==> src/rtl/cpu_pkg.sv <==
// Shared definitions for the multi-cycle control unit: instruction field layout,
// opcode values, FSM state encoding and the opcode-to-instruction-class decode.
package cpu_pkg;

  localparam int NUM_REGS = 16;
  localparam int REG_W    = 4;
  localparam int OPC_W    = 5;
  localparam int OPC_LSB  = 27;
  localparam int RA_LSB   = 23;
  localparam int RB_LSB   = 19;
  localparam int RC_LSB   = 15;

  localparam logic [OPC_W-1:0] OP_ADD  = 5'b00011;
  localparam logic [OPC_W-1:0] OP_SUB  = 5'b00100;
  localparam logic [OPC_W-1:0] OP_AND  = 5'b00101;
  localparam logic [OPC_W-1:0] OP_OR   = 5'b00110;
  localparam logic [OPC_W-1:0] OP_ROR  = 5'b00111;
  localparam logic [OPC_W-1:0] OP_ROL  = 5'b01000;
  localparam logic [OPC_W-1:0] OP_SHR  = 5'b01001;
  localparam logic [OPC_W-1:0] OP_SHRA = 5'b01010;
  localparam logic [OPC_W-1:0] OP_SHL  = 5'b01011;
  localparam logic [OPC_W-1:0] OP_MUL  = 5'b01111;
  localparam logic [OPC_W-1:0] OP_DIV  = 5'b10000;
  localparam logic [OPC_W-1:0] OP_NEG  = 5'b10001;
  localparam logic [OPC_W-1:0] OP_NOT  = 5'b10010;
  localparam logic [OPC_W-1:0] OP_NOP  = 5'b11010;
  localparam logic [OPC_W-1:0] OP_HALT = 5'b11011;

  typedef enum logic [3:0] {
    S_IDLE, S_T0, S_T1, S_T2, S_T3, S_T4, S_T5, S_T6, S_HALT
  } state_e;

  typedef enum logic [2:0] {
    CLS_ALU, CLS_MULDIV, CLS_UNARY, CLS_NOP, CLS_HALT, CLS_ILLEGAL
  } instr_class_e;

  function automatic instr_class_e classify(input logic [OPC_W-1:0] opc);
    instr_class_e cls;
    case (opc)
      OP_ADD, OP_SUB, OP_AND, OP_OR, OP_ROR, OP_ROL,
      OP_SHR, OP_SHRA, OP_SHL:  cls = CLS_ALU;
      OP_MUL, OP_DIV:           cls = CLS_MULDIV;
      OP_NEG, OP_NOT:           cls = CLS_UNARY;
      OP_NOP:                   cls = CLS_NOP;
      OP_HALT:                  cls = CLS_HALT;
      default:                  cls = CLS_ILLEGAL;
    endcase
    return cls;
  endfunction

endpackage

==> src/rtl/reg_field_decoder.sv <==
// 4-bit register field to one-hot register enable; all zeros when not enabled.
module reg_field_decoder
  import cpu_pkg::*;
(
  input  logic [REG_W-1:0]    field_i,
  input  logic                en_i,
  output logic [NUM_REGS-1:0] onehot_o
);

  // NOTE: the default assignment ahead of the if keeps this purely combinational (no latch).
  always_comb begin
    onehot_o = '0;
    if (en_i) onehot_o[field_i] = 1'b1;
  end

endmodule

==> src/rtl/control_sequencer.sv <==
// Multi-cycle control sequencer: fetch T0-T2, decode IR in T3, then per-class
// execute strobes. Outputs are decoded from the registered state and IR.
module control_sequencer
  import cpu_pkg::*;
(
  input  logic                Clock,
  input  logic                clear,
  input  logic                run,
  input  logic [31:0]         ir,
  input  logic                mem_ready,
  output logic                PCout,
  output logic                PCin,
  output logic                IncPC,
  output logic                MARin,
  output logic                Read,
  output logic                MDRin,
  output logic                MDRout,
  output logic                IRin,
  output logic                Yin,
  output logic                Zin,
  output logic                Zlowout,
  output logic                Zhighout,
  output logic                HIin,
  output logic                LOin,
  output logic [NUM_REGS-1:0] Rin,
  output logic [NUM_REGS-1:0] Rout,
  output logic [OPC_W-1:0]    operation,
  output logic                instr_done,
  output logic                illegal_op,
  output logic                halted
);

  state_e             state_q, state_d;
  logic               t1_first_q;
  logic [OPC_W-1:0]   opc;
  instr_class_e       cls;
  state_e             end_state;
  logic               rin_en, rout_en;
  logic [REG_W-1:0]   rout_field;
  logic               unused_ir;

  assign opc        = ir[OPC_LSB +: OPC_W];
  assign cls        = classify(opc);
  assign end_state  = run ? S_T0 : S_IDLE;
  assign unused_ir  = ^ir[RC_LSB-1:0];

  always_comb begin
    state_d = state_q;
    case (state_q)
      S_IDLE: if (run) state_d = S_T0;
      S_T0:   state_d = S_T1;
      S_T1:   if (mem_ready) state_d = S_T2;
      S_T2:   state_d = S_T3;
      S_T3: begin
        case (cls)
          CLS_ALU, CLS_MULDIV, CLS_UNARY: state_d = S_T4;
          CLS_HALT:                       state_d = S_HALT;
          default:                        state_d = end_state;
        endcase
      end
      S_T4:   state_d = (cls == CLS_UNARY) ? end_state : S_T5;
      S_T5:   state_d = (cls == CLS_MULDIV) ? S_T6 : end_state;
      S_T6:   state_d = end_state;
      S_HALT: state_d = S_HALT;
      default: state_d = S_IDLE;
    endcase
  end

  // NOTE: sequential state uses non-blocking assignments so every register samples pre-edge values.
  always_ff @(posedge Clock) begin
    if (clear) begin
      state_q    <= S_IDLE;
      t1_first_q <= 1'b0;
    end else begin
      state_q    <= state_d;
      t1_first_q <= (state_q == S_T0);
    end
  end

  always_comb begin
    PCout      = 1'b0;
    PCin       = 1'b0;
    IncPC      = 1'b0;
    MARin      = 1'b0;
    Read       = 1'b0;
    MDRin      = 1'b0;
    MDRout     = 1'b0;
    IRin       = 1'b0;
    Yin        = 1'b0;
    Zin        = 1'b0;
    Zlowout    = 1'b0;
    Zhighout   = 1'b0;
    HIin       = 1'b0;
    LOin       = 1'b0;
    instr_done = 1'b0;
    illegal_op = 1'b0;
    halted     = 1'b0;
    rin_en     = 1'b0;
    rout_en    = 1'b0;
    case (state_q)
      S_T0: begin
        PCout = 1'b1;
        MARin = 1'b1;
        IncPC = 1'b1;
        Zin   = 1'b1;
      end
      // PC update happens once; the memory read strobes stay up across wait cycles.
      S_T1: begin
        Read    = 1'b1;
        MDRin   = 1'b1;
        PCin    = t1_first_q;
        Zlowout = t1_first_q;
      end
      S_T2: begin
        MDRout = 1'b1;
        IRin   = 1'b1;
      end
      S_T3: begin
        case (cls)
          CLS_ALU, CLS_MULDIV: begin
            rout_en = 1'b1;
            Yin     = 1'b1;
          end
          CLS_UNARY: begin
            rout_en = 1'b1;
            Zin     = 1'b1;
          end
          CLS_NOP, CLS_HALT: instr_done = 1'b1;
          default: begin
            illegal_op = 1'b1;
            instr_done = 1'b1;
          end
        endcase
      end
      S_T4: begin
        if (cls == CLS_UNARY) begin
          Zlowout    = 1'b1;
          rin_en     = 1'b1;
          instr_done = 1'b1;
        end else begin
          rout_en = 1'b1;
          Zin     = 1'b1;
        end
      end
      S_T5: begin
        Zlowout = 1'b1;
        if (cls == CLS_MULDIV) begin
          LOin = 1'b1;
        end else begin
          rin_en     = 1'b1;
          instr_done = 1'b1;
        end
      end
      S_T6: begin
        Zhighout   = 1'b1;
        HIin       = 1'b1;
        instr_done = 1'b1;
      end
      S_HALT: halted = 1'b1;
      default: ;
    endcase
  end

  assign operation  = Zin ? opc : '0;
  assign rout_field = (state_q == S_T4) ? ir[RC_LSB +: REG_W] : ir[RB_LSB +: REG_W];

  reg_field_decoder u_rin_dec (
    .field_i  (ir[RA_LSB +: REG_W]),
    .en_i     (rin_en),
    .onehot_o (Rin)
  );

  reg_field_decoder u_rout_dec (
    .field_i  (rout_field),
    .en_i     (rout_en),
    .onehot_o (Rout)
  );

endmodule

==> config.mk <==
export PLATFORM = ihp-sg13g2
export DESIGN_NAME = control_sequencer
export DESIGN_NICKNAME = d
export VERILOG_FILES = /design/src/rtl/cpu_pkg.sv /design/src/rtl/reg_field_decoder.sv /design/src/rtl/control_sequencer.sv
export SDC_FILE = /design/constraint.sdc
export NUM_CORES = 1
export LEC_CHECK = 0
export ABC_CLOCK_PERIOD_IN_PS = 2800
export BUFFER_PORTS_ARGS = -buffer_cell sg13g2_buf_4
export CORE_AREA = 20 20 83 86
export CTS_CLUSTER_SIZE = 7
export DETAILED_ROUTE_END_ITERATION = 10
export DIE_AREA = 0 0 103 106
export PLACE_DENSITY = 0.85
export SETUP_SLACK_MARGIN = 0.15
export SLEW_MARGIN = 0
export SYNTH_ARGS = -nofsm -noshare
export SYNTH_HDL_FRONTEND = slang
export SYNTH_HIERARCHICAL = 1
export SYNTH_SLANG_ARGS = --single-unit
==> constraint.sdc <==
create_clock -name Clock -period 2.8 [get_ports Clock]
set_input_delay 0.28 -clock Clock [delete_from_list [all_inputs] [get_ports Clock]]
set_output_delay 0.28 -clock Clock [all_outputs]
set_load 0.1 [all_outputs]
==> results of run 1 <==
## through the flow
step	total power [W]	hold WS [ps]	cells
finish	0.0003733	279.2	230
global route	0.0003906	272.9	230
global placement	0.0003303	419.9	226
CTS	0.0003752	277.4	230
floorplan	0.0002758	332.8	157
detailed placement	0.0003343	426.1	226
## sequential cells by signal, indices dropped and copies added (netlist names)
register and cells:
t1_first_q 1, state_q 4
## cell families (layout without fill, tap and decap cells)
kind of cell | after synthesis | in the layout | synth area share (%)
muxes | 5 | 5 | 5.397
DFF | 5 | 5 | 14.29
other | 1 | 5 | 0.4233
buffers and inverters | 16 | 89 | 7.937
xor gates and xnor gates | 2 | 2 | 1.693
and+or+nand+nor | 103 | 103 | 57.99
AOI/OAI and AO/OA | 21 | 21 | 12.27
## metal layers
layer | track usage [%] | wire [um] | vias up
Metal1 | - | - | 673
Metal2 | 19.63 | 3192 | 634
Metal3 | 10.76 | 2548 | 24
Metal4 | 0 | 43 | 0
Metal5 | 0 | 0 | -
## how the worst min path moves through the flow
| stage | startpoint | end | slack [ps] | cells past startpoint |
|---|---|---|---|---|
| floorplan | clear | state_q[2] | 330 | 1 |
| global placement | clear | t1_first_q | 420 | 2 |
| detailed placement | clear | t1_first_q | 430 | 2 |
| CTS | clear | t1_first_q | 280 | 2 |
| global route | clear | t1_first_q | 270 | 2 |
| finish | clear | t1_first_q | 280 | 2 |
## cell type report
cell class,instances,share of cell area (%)
clock buffer,3,0.9785
tie,5,1.305
clock inverter,1,0.1957
sequential,5,8.806
inverter,7,1.370
timing repair buffer,78,39.66
multi-input combinational,131,47.68
## synthesized netlist by cell type, drive strengths merged
library cell,number
and4,1
xnor2,2
buf,9
nor3,20
mux2,5
a22oi,1
nand3,3
dfrbpq,5
nand3b,4
a221oi,1
a21o,2
nor4,6
inv,7
and2,11
or2,3
nand2b,14
tiehi,1
or3,2
o21ai,6
nand2,7
nor2b,7
nor2,23
a21oi,11
nand4,2
## power groups by stage
stage	sequential, W	combinational [W]	clock (W)
final	0.000110	0.000224	0.0000396
after global routing	0.000110	0.000235	0.0000453
after CTS	0.000110	0.000224	0.0000415
after detailed placement	0.000111	0.000223	0
after global placement	0.000111	0.000220	0
after floorplan	0.000109	0.000167	0
## worst max-delay path: cells and delay by family
kind,cells,cell delay (ps)
buffers and inverters,3,430
AND/OR/NAND/NOR,4,540
AO/OA/AOI/OAI,3,390
## cell usage in the layout, fill, tap and decap left out
master,count
sg13g2_nand2_2,1
sg13g2_a21o_1,2
sg13g2_nand3_1,3
sg13g2_nand2_1,6
sg13g2_mux2_2,1
sg13g2_or2_2,1
sg13g2_a221oi_1,1
sg13g2_and2_1,11
sg13g2_and4_1,1
sg13g2_dfrbpq_1,5
sg13g2_xnor2_1,2
sg13g2_nor2_1,23
sg13g2_nand2b_1,13
sg13g2_nand4_1,2
sg13g2_nor3_2,5
sg13g2_tiehi,5
sg13g2_buf_1,4
sg13g2_buf_2,3
sg13g2_buf_4,74
sg13g2_or2_1,2
sg13g2_nor4_1,4
sg13g2_a21oi_1,10
sg13g2_o21ai_1,6
sg13g2_mux2_1,4
sg13g2_nand3b_1,4
sg13g2_a22oi_1,1
sg13g2_or3_1,2
sg13g2_inv_1,8
sg13g2_nor2b_1,6
sg13g2_nor4_2,2
sg13g2_a21oi_2,1
sg13g2_nor2b_2,1
sg13g2_nor3_1,15
sg13g2_nand2b_2,1
==> out/qor.txt, run 1 <==
Clk Latency, worst-skew pair: 140 ps
count of boundary I/O pins: 90
R2R Setup Slk: 1660 ps
overall fraction of global-route tracks in use: 7.263%
area post-placement: 2749 sq um
Num CTS Buffers: 3
share of the core filled with cells in the final layout: 73.70%
Antenna Violating Nets Remaining: 0
sequential-to-total area share from yosys stat: 14.29%
setup slack at placement: 889.0 ps
total number of yosys warnings: 5
Clock Skews: 1.967 ps
Mapped Cells: 153
Layout fillers: 204
port buffer count: 74
post-cts repair resize count: 0
worst rel slew slack: 88.74%
die area: 10920 sq um
Wirelength per Cell: 25.15 um
average cell area after synthesis: 11.21 sq um
Hold WC Path Type: primary input to register
source of the worst register-to-register timing path: state_q[0]
number of antenna violations at the first check in global routing: 0
static leakage: 85.12 nW
worst setup path end: Rout[1]
maximum net fanout on the critical path: 8
crit path launch: ir[29]
result of the run: completed
clk slew on worst S/H paths: 40 ps
sum of routed wire length over all layers: 5784 um
type of the worst setup path: primary input to output port
CTS tree: done
Seq pwr share: 29.4%
delay of the slowest cell on the worst path: 250 ps
Well Taps: 0
cell type with the largest total area after synthesis: sg13g2_dfrbpq_1
cell-by-cell listing of the critical path: buf_4 > buf_1 > nand2b_1 > a21oi_1 > a21oi_1 > nor2b_1 > o21ai_1 > nand3b_1 > nor3_2 > buf_4
arrival time worst endpoint: 1660 ps
first-pass GRT wire length: 8920 um
post-route design area: 2781 sq um
number of global-route vias before repair: 1316
vertical die dimension: 106 um
number of vias in the routed layout: 1331
placeable core region: 3774 sq um
cell types with the largest area share after synthesis: sg13g2_dfrbpq_1 (14%), sg13g2_nor2_1 (9.7%), sg13g2_nor3_1 (7.9%)
DRT Pass-1 Iters: 4
sw power: 0.0001742 W
register bit total from synthesis: 5
placer's final routability congestion estimate: 0.5625
CP max stage cell: sg13g2_nand3b_1
growth of design area from synthesis to finish: 62.22%
fraction of the cycle the final worst path needs: 69.41%
final worst-path setup slack: 856.4 ps
endpoint required time on the critical path: 2520 ps
proportion of power drawn by the clock network: 10.6%
R2R depth: 6
Hold Vio Cnt, Final: 0
overflow left after global routing: 0
Sequential Area: 244.9 sq um
area of the multi-input gates: 1326 sq um
Initial Utilization: 45.43%
combined area of all synthesized cells: 1715 sq um
worst vdd rail ir drop: 0.001185 V
power density normalized to cell area: 134.2 nW/um^2
nets: 267
worst-case clock buffer depth: 2
share of final-layout standard cells stronger than drive strength 1: 39.13%
setup repair after global routing missed its margin: no
post-DR vias/cell: 5.787
Sw Ratio: 46.67%
count of antenna diodes in the layout: 0
Internal: 0.0001990 W
Final min period: 1944 ps
total setup buffers inserted after CTS: 0
number of distinct library cell variants in the gate-level netlist after synthesis: 35
half-perimeter wire length of the detailed placement result: 5134 um
post-route setup TNS: 0 ps
combinational power share: 59.9%
max-capacitance violation count: 0
number of DRC markers after the initial detailed-route iteration: 106
number of H-tree levels: 1
largest net degree at the start of global routing: 9
number of remaining DRC errors: 0
number of failing setup endpoints in the final timing report: 0
max-fanout violation count: 0
slew at the pin with the worst max-slew slack: 282.4 ps
kind of start point of the critical path: primary input
maximum clock frequency: 514.5 MHz
share of the synthesized area in the top cell type: 14.29%
CTS hold repair buffers: 0
chip width: 103 um
Crit. End Element: output port
# clock sinks: 5
final count of pins violating max slew: 0
Root Driver: sg13g2_buf_2
Rows: 16
terminus of the critical flop-to-flop path: state_q[2]
No activity file was read; power rests on OpenSTA's default activity.
==> run 2: changes to the inputs <==
Settings changed: ABC_AREA set to 1, ABC_CLOCK_PERIOD_IN_PS 2800 to 1650, CORE_AREA 20 20 83 86 to unset, CORE_MARGIN set to 20, CORE_UTILIZATION set to 37, DIE_AREA 0 0 103 106 to unset, PLACE_DENSITY 0.85 to 0.78.
Clock period 2.8 ns to 1.65 ns, I/O delays scaled along.
==> run 2 against run 1 <==
Net effect:
- synthesized cell count rose by 15%
- highest routed layer unchanged
- combinational power rose by 120%
- non-clock buffer count rose by 33
- critical path type unchanged
- largest power group unchanged
- largest cell class is now buffers
==> out/qor.txt, run 2 <==
number of remaining DRC errors: 0 (unchanged)
count of antenna diodes in the layout: 0 (unchanged)
area post-placement: 2939 sq um (+6.9%)
# clock sinks: 5 (unchanged)
overall fraction of global-route tracks in use: 8.658% (+1.4 points)
register bit total from synthesis: 5 (unchanged)
terminus of the critical flop-to-flop path: state_q[0]
Final min period: 1581 ps
number of failing setup endpoints in the final timing report: 0 (unchanged)
static leakage: 77.98 nW (-8.4%)
growth of design area from synthesis to finish: 125.2%
slew at the pin with the worst max-slew slack: 197.3 ps (-85.14 ps)
first-pass GRT wire length: 10490 um (+18%)
worst-case clock buffer depth: 2 (unchanged)
result of the run: completed
source of the worst register-to-register timing path: state_q[2]
largest family of logic cells by synthesized area: simple AND/OR/NAND/NOR gates
number of H-tree levels: 1 (unchanged)
Num CTS Buffers: 3 (unchanged)
Root Driver: sg13g2_buf_2
share of cell area taken by muxes after synthesis: 4.479% (-0.92 points)
endpoint of the worst hold path: state_q[1]
arrival time worst endpoint: 1420 ps (-240 ps)
top cells by count, synth: sg13g2_nor2_1 (51), sg13g2_inv_1 (30), sg13g2_nand2_1 (19), sg13g2_nand3_1 (19), sg13g2_nor2b_1 (12)
placer's final routability congestion estimate: 0.5913 (+5.1%)
kind of start point of the critical path: primary input
count of boundary I/O pins: 90 (unchanged)
sum of routed wire length over all layers: 7651 um (+32%)
vertical die dimension: 106.2 um (+0.17%)
Mapped Cells: 176 (+15%)
leading cell type in the layout, fill and taps excluded: sg13g2_buf_4
share of final-layout standard cells stronger than drive strength 1: 56.75% (+18 points)
largest registers: state_q (4), t1_first_q (1)
half-perimeter wire length of the detailed placement result: 5111 um (-0.46%)
maximum clock frequency: 632.3 MHz
commonest non-fill, non-tap cells in the layout: sg13g2_buf_4 (44), sg13g2_buf_8 (35), sg13g2_nor2_2 (34), sg13g2_buf_1 (25), sg13g2_inv_1 (24)
post-DR vias/cell: 5.381 (-7.0%)
Clk Latency, worst-skew pair: 140 ps (about the same)
CTS tree: done
port buffer count: 74 (unchanged)
combined area of all synthesized cells: 1620 sq um (-5.5%)
leading cell type by number of instances after synthesis: sg13g2_nor2_1
setup repair after global routing missed its margin: yes
max-fanout violation count: 0 (unchanged)
power density normalized to cell area: 205.2 nW/um^2 (+53%)
number of antenna violations at the first check in global routing: 0 (unchanged)
worst hold slack across all endpoints: 163.3 ps (-116.0 ps)
Rows: 16 (unchanged)
Antenna Violating Nets Remaining: 0 (unchanged)
number of vias in the routed layout: 1555 (+17%)
Hold WC Path Type: primary input to register
Clock Skews: 1.214 ps (-0.7530 ps)
Wirelength per Cell: 26.47 um (+5.3%)
share of the synthesized netlist area taken by xor and xnor gates: 0% (-1.7 points)
Hold Vio Cnt, Final: 0 (unchanged)
post-route design area: 3649 sq um (+31%)
Crit. End Element: output port
cell types with the largest area share after synthesis: sg13g2_nor2_1 (23%), sg13g2_dfrbpq_1 (15%), sg13g2_nand3_1 (11%)
endpoint required time on the critical path: 1480 ps (-1040 ps)
worst rel slew slack: 92.13% (+3.4 points)
startpoint of the most critical hold path: clear
flip-flop count of the largest register, all copies and words added: 4 (unchanged)
die area: 11270 sq um (+3.3%)
total number of yosys warnings: 5 (unchanged)
nets: 326 (+22%)
worst vdd rail ir drop: 0.001566 V (+32%)
register bank with the most flops: state_q
type of the worst setup path: primary input to output port
fraction of the mapped netlist area in compound gates: 5.259% (-7.0 points)
share of the core filled with cells in the final layout: 91.74% (+18 points)
R2R depth: 8 (+2)
number of distinct library cell variants in the gate-level netlist after synthesis: 23 (-34%)
sequential-to-total area share from yosys stat: 15.12% (+0.83 points)
area share of and/or/nand/nor cells after synthesis: 58.12% (+0.13 points)
placeable core region: 3977 sq um (+5.4%)
cell type with the largest total area after synthesis: sg13g2_nor2_1
fraction of the cycle the final worst path needs: 95.84%
clk slew on worst S/H paths: 40 ps (about the same)
total power draw: 0.0007488 W (+100%)
R2R Setup Slk: 530 ps (-1130 ps)
Layout fillers: 104 (-49%)
max-capacitance violation count: 0 (unchanged)
share of the synthesized area in the top cell type: 22.85% (+8.6 points)
overflow left after global routing: 0 (unchanged)
average cell area after synthesis: 9.206 sq um (-18%)
DRT Pass-1 Iters: 4 (unchanged)
largest net degree at the start of global routing: 7 (-2)
number of DRC markers after the initial detailed-route iteration: 117 (+10%)
final count of pins violating max slew: 0 (unchanged)
Initial Utilization: 40.74% (-4.7 points)
Well Taps: 0 (unchanged)
commonest register cell after synthesis: sg13g2_dfrbpq_1
number of global-route vias before repair: 1445 (+9.8%)
worst hold path depth: 2 (unchanged)
chip width: 106.2 um (+3.1%)
maximum net fanout on the critical path: 5 (-3)
run 2: stage by stage:
| stage | setup slack [ps] | TNS, ps | cells |
|---|---|---|---|
| CTS | 151.2 | 0 | 275 |
| detailed placement | 26.92 | 0 | 257 |
| finish | 68.58 | 0 | 289 |
| global placement | 95.91 | 0 | 257 |
| floorplan | -172.8 | -172.8 | 180 |
| global route | 3.454 | 0 | 289 |
run 2: repair_timing:
item,4_1_cts,5_1_grt
endpoints found under the setup margin,32,40
hold buffers,0,0
setup buffers,14,14
gates resized for setup,40,18
pin swaps,10,19
run 2: cells by family (layout without fill, tap and decap cells):
group,count (synthesis),after routing
compound gates,9,9
flops,5,5
buf+inv,42,151
simple gates,115,115
mux,4,4
other cells,1,5
run 2: layout make-up:
class | count | area, sq um | share of cell area, %
Tie cell | 5 | 36.29 | 0.9945
Timing Repair Buffer | 111 | 1782 | 48.83
Inverter | 36 | 241.3 | 6.614
Multi-Input combinational cell | 128 | 1305 | 35.75
Sequential cell | 5 | 252.2 | 6.912
Clock inverter | 1 | 5.443 | 0.1492
Clock buffer | 3 | 27.22 | 0.7459
run 2: how the worst max path moves through the flow:
stage | slack (ps) | start | endpoint
after floorplan | -170 | state_q[2] | Zlowout
after global routing | 3 | ir[27] | Rin[11]
after global placement | 100 | ir[27] | Rin[0]
after detailed placement | 30 | ir[27] | Rout[2]
final | 70 | ir[28] | Rin[11]
after CTS | 150 | state_q[2] | Rin[8]
run 2: worst max-delay path, stage by stage:
cell and delay (ps):
sg13g2_buf_16 60, sg13g2_nand2_2 50, sg13g2_nand3_1 90, sg13g2_buf_4 100, sg13g2_buf_8 70, sg13g2_o21ai_1 140, sg13g2_nand2_2 80, sg13g2_a21oi_2 130
sg13g2_nand3_1 140, sg13g2_buf_2 160, sg13g2_nor2_2 90, sg13g2_buf_8 130
run 2: power breakdown:
group	switching (W)	internal, W	total [W]
sequential	0.0000104	0.000186	0.000196
combinational	0.000331	0.000151	0.000482
clock	0.0000328	0.0000375	0.0000703
total	0.000374	0.000375	0.000749
run 2: routing by layer:
metal   vias to the layer above  global-route usage, %  wire [um]  share of wire [%]
Metal1                      759                      -          -                  -
Metal2                      728                  22.98       4136                 54
Metal3                       68                  12.61       3166                 41
Metal4                        0                 0.4861        348                4.5
Metal5                        -                      0          0                  0
